### config.mk
export PLATFORM = asap7
export DESIGN_NAME = wb_regfile
export DESIGN_NICKNAME = d
export VERILOG_FILES = /design/src/rtl/wb_regfile.sv
export SDC_FILE = /design/constraint.sdc
export NUM_CORES = 2
export LEC_CHECK = 0
export BUFFER_PORTS_ARGS = -buffer_cell BUFx2_ASAP7_75t_R
export CORE_MARGIN = 1.2
export CORE_UTILIZATION = 50
export CORNER = TC
export DETAILED_ROUTE_END_ITERATION = 10
export PLACE_DENSITY = 0.71
export SYNTH_ARGS = -nofsm -noshare
export SYNTH_HDL_FRONTEND = slang
export SYNTH_SLANG_ARGS = --single-unit
### constraint.sdc
# times in ps, capacitances in fF
create_clock -name clk -period 732 [get_ports clk]
set_clock_uncertainty 5 [all_clocks]
set_input_delay 146.4 -clock clk [delete_from_list [all_inputs] [get_ports clk]]
set_output_delay 146.4 -clock clk [all_outputs]
set_load 0.5 [all_outputs]
### src/rtl/wb_regfile.sv
// Writeback mux, 32x32 architectural register file and retired-write counter.
// Optional macro WB_BYPASS_EN forwards the committing value to the read ports in the same cycle.
module wb_regfile (
  input  logic        clk,
  input  logic        rst,
  input  logic [31:0] wb_memdata,
  input  logic [31:0] wb_aludata,
  input  logic [4:0]  wb_rd,
  input  logic        wb_mem2reg,
  input  logic        wb_regwr,
  input  logic [4:0]  ra1,
  input  logic [4:0]  ra2,
  output logic [31:0] rdata1,
  output logic [31:0] rdata2,
  output logic [31:0] wb_wdata,
  output logic        wb_commit,
  output logic [31:0] wb_count
);

  logic [31:0] regs_q [32];
  logic [31:0] regs_d [32];
  logic [31:0] count_q;
  logic [31:0] count_d;

  assign wb_wdata  = wb_mem2reg ? wb_memdata : wb_aludata;
  assign wb_commit = wb_regwr && (wb_rd != 5'd0);
  assign wb_count  = count_q;

  always_comb begin
    regs_d  = regs_q;
    count_d = count_q;
    if (wb_commit) begin
      regs_d[wb_rd] = wb_wdata;
      count_d       = count_q + 32'd1;
    end
    regs_d[0] = '0;
  end

  always_ff @(posedge clk) begin
    if (rst) begin
      regs_q  <= '{default: '0};
      count_q <= '0;
    end else begin
      regs_q  <= regs_d;
      count_q <= count_d;
    end
  end

  // Index 0 is decoded explicitly so $0 reads zero even before the first reset.
  always_comb begin
    rdata1 = (ra1 == 5'd0) ? 32'd0 : regs_q[ra1];
    rdata2 = (ra2 == 5'd0) ? 32'd0 : regs_q[ra2];
`ifdef WB_BYPASS_EN
    if (wb_commit && (ra1 == wb_rd)) rdata1 = wb_wdata;
    if (wb_commit && (ra2 == wb_rd)) rdata2 = wb_wdata;
`endif
  end

endmodule

==> insert_results.sql <==
INSERT INTO impl_metrics (metric_group, metric, value, unit) VALUES
('placed_design', 'dp_hpwl', '16400', 'um'),
('timing', 'timing_worst_slew_pin_value', '309.5', 'ps'),
('power_and_ir_drop', 'vdd.ir_drop.worst', '0.002695', 'V'),
('clock_network', 'postCtsSetupBuffers', '0', ''),
('cells_and_area', 'design.final.nets', '6954', ''),
('synth', 'avg_synthesized_cell_area', '0.1245', 'um2'),
('power_and_ir_drop', 'power_per_cell_area', '3889', 'mW/mm2'),
('synth', 'seq_area_frac_synth', '33.08', '%'),
('clock_network', 'cts.hold.buffers_added', '0', ''),
('outcome', 'status', 'finished clean', ''),
('grt', 'grt_remaining_overflow', '0', ''),
('die', 'die-area', '0.002015', 'mm2'),
('die', 'core.rowCount', '156', ''),
('cells_and_area', 'final-seq-area', '298.6', 'um2'),
('synth', 'number_of_synthesis_warnings', '1', ''),
('timing', 'max-slew-margin-rel', '3.284', '%'),
('synth', 'postSynthCellCount', '7250', ''),
('detailed_routing', 'wirelength_m2', '9160', 'um'),
('detailed_routing', 'routed-wl-m3', '12760', 'um'),
('detailed_routing', 'dr.pass1.iters', '5', ''),
('worst_setup_path', 'critical-path-slowest-cell', 'AND2x2_ASAP7_75t_R', ''),
('clock_network', 'postCtsResizedCells', '0', ''),
('cells_and_area', 'layout_commonest_cell', 'OA211x2_ASAP7_75t_R', ''),
('synth', 'number_of_nets_in_the_synthesized_netlist', '7333', ''),
('grt', 'pin_count_of_the_biggest_net_entering_global_routing', '133', ''),
('timing', 'totalNegativeSetupSlack', '0', 'ps'),
('detailed_routing', 'route.final.wire_length', '27090', 'um'),
('worst_setup_path', 'cp-start-kind', 'primary input', ''),
('cells_and_area', 'diodes', '0', ''),
('die', 'floorplan.io_pins', '212', ''),
('worst_setup_path', 'critPathMaxStageDelay', '79', 'ps'),
('detailed_routing', 'num_vias', '72243', ''),
('timing', 'holdWs', '68.52', 'ps'),
('grt', 'globalRouteTotalUtil', '15.36', '%'),
('grt', 'first_global_vias', '60115', ''),
('clock_network', 'latest_clock_arrival_within_the_worst_skew_pair', '117', 'ps'),
('detailed_routing', 'route.detailed.vias_per_inst', '9.884', ''),
('cells_and_area', 'multi_input_comb_area', '518.7', 'um2'),
('clock_network', 'clock_buffer_count_from_cts', '56', ''),
('detailed_routing', 'drtIter0Drc', '2233', ''),
('min_path', 'min_delay_worst_endpoint', 'wb_count[21]$_SDFFE_PP0P_', ''),
('clock_network', 'count_of_h_tree_levels_built_during_cts', '2', ''),
('timing', 'timing_max_transition_violations_final', '0', ''),
('worst_setup_path', 'crit_required', '581', 'ps'),
('timing', 'unrepaired_setup_endpoints_after_global_routing', 'false', ''),
('detailed_routing', 'detail_route.wl_per_cell', '3.706', 'um'),
('placed_design', 'routabilityCongestion', '0.6083', ''),
('die', 'die_height', '44.89', 'um'),
('synth', 'yosys.cell_types.count', '30', ''),
('worst_setup_path', 'crit_path_end_kind', 'output port', ''),
('detailed_routing', 'ant_nets', '0', ''),
('clock_network', 'cts_tree', 'done', ''),
('run', 'timing.max_cap.violations', '0', ''),
('detailed_routing', 'm4WireLength', '4477', 'um'),
('worst_setup_path', 'worst_r2r_startpoint', 'wb_count[7]$_SDFFE_PP0P_', ''),
('timing', 'fin_crit', '676.0', 'ps'),
('worst_setup_path', 'crit_type', 'primary input to output port', ''),
('worst_setup_path', 'rr_endpoint', 'wb_count[20]$_SDFFE_PP0P_', ''),
('grt', 'grt_first_pass_wirelength', '38230', 'um'),
('worst_setup_path', 'critical_path_cell_sequence', 'BUFx3 > AND2x2 > BUFx6f > OA211x2 > AOI211x1 > AOI221x1 > AO31x2 > BUFx2', ''),
('timing', 'setup_viol_count_final', '0', ''),
('synth', 'synthesis.area', '902.7', 'um2'),
('worst_setup_path', 'reg2regPathDepth', '5', ''),
('die', 'design.core.area', '0.001788', 'mm2'),
('clock_network', 'cts.root.buffer_cell', 'BUFx8_ASAP7_75t_R', ''),
('min_path', 'worstHoldStart', 'wb_count[21]$_SDFFE_PP0P_', ''),
('timing', 'min_period_over_period', '92.35', '%'),
('placed_design', 'buffers_on_ports', '211', ''),
('cells_and_area', 'layout_common_cells', '1761 x OA211x2_ASAP7_75t_R, 1492 x NAND2x1_ASAP7_75t_R, 1024 x DFFHQNx1_ASAP7_75t_R', ''),
('cells_and_area', 'area.growth.synth_to_final', '1.457', '%'),
('cells_and_area', 'drive_gt1_share', '40.16', '%');
how the worst max path moves through the flow:
stage | start | to | slack (ps)
after global routing | ra2[2] | rdata2[27] | 56
after CTS | ra2[2] | rdata2[0] | 72
after global placement | ra2[2] | rdata2[0] | 75
after floorplan | ra1[0] | rdata1[1] | 217
final | ra2[2] | rdata2[26] | 56
after detailed placement | ra2[2] | rdata2[0] | 76
stage by stage:
stage	std cells	cell area (um2)	power, mW	utilization (%)	setup slack (ps)
after floorplan	7250	902.7	2.217	-	217.3
after global placement	7204	891.5	2.327	49.87	74.99
after detailed placement	7204	891.5	2.330	49.87	76.15
after CTS	7309	915.9	3.548	51.23	72.22
after global routing	7309	915.9	3.616	51.23	55.89
final	7309	915.9	3.562	51.23	56.00
power breakdown:
group	leakage [nW]	switching [mW]	internal, mW
logic	596	0.347	0.230
clock network	36.7	0.628	0.651
registers	225	0.0184	1.69
total	857	0.993	2.57
worst max-delay path: cells and delay by family:
family	cells	cell delay [ps]
AO/OA/AOI/OAI	4	147
AND/OR/NAND/NOR	1	79
buffers and inverters	3	94
synthesized netlist by cell type, types with 65 or more instances:
library cell,instances,share of area [%]
OA21x2_ASAP7_75t_R,134,1.5
AO31x2_ASAP7_75t_R,65,1.7
NAND2x1_ASAP7_75t_R,1492,14
INVx1_ASAP7_75t_R,501,2.4
AO21x1_ASAP7_75t_R,516,5.0
BUFx2_ASAP7_75t_R,826,6.7
AND3x1_ASAP7_75t_R,86,0.83
DFFHQNx1_ASAP7_75t_R,1024,33
AND2x2_ASAP7_75t_R,178,1.7
OAI21x1_ASAP7_75t_R,138,1.8
OA211x2_ASAP7_75t_R,1761,23
OR4x1_ASAP7_75t_R,147,1.7
NOR2x1_ASAP7_75t_R,71,0.69
state kept, by name, summed over array words and instances, names as in the netlist:
register	cells
regs_q	992
wb_count	32
final cells by class:
class	count	share of cell area (%)
clock buffers	86	2.437
clock inverters	19	0.2245
inverters	501	2.420
multi-input cells	4863	56.64
flip-flops and latches	1024	32.60
well taps	391	1.245
repair buffers	425	4.434
metal layers:
layer / GRT usage (%) / up-vias / share of wire (%)
M1: - / 25090 / -
M2: 36.64 / 40022 / 34
M3: 30.51 / 6553 / 47
M4: 5.421 / 572 / 17
M5: 2.398 / 6 / 2.5
M6: 0 / 0 / 0.018
M7: 0 / - / 0
logic make-up (layout without fill, tap and decap cells):
kind of cell	Yosys count	in the layout	synth area share, %
AO/OA/AOI/OAI	2807	2807	37.09
AND/OR/NAND/NOR	2045	2045	20.18
buffers and inverters	1363	1031	9.460
XOR/XNOR	11	11	0.1954
flip-flops	1024	1024	33.08
(Power assumes the default switching activity.)
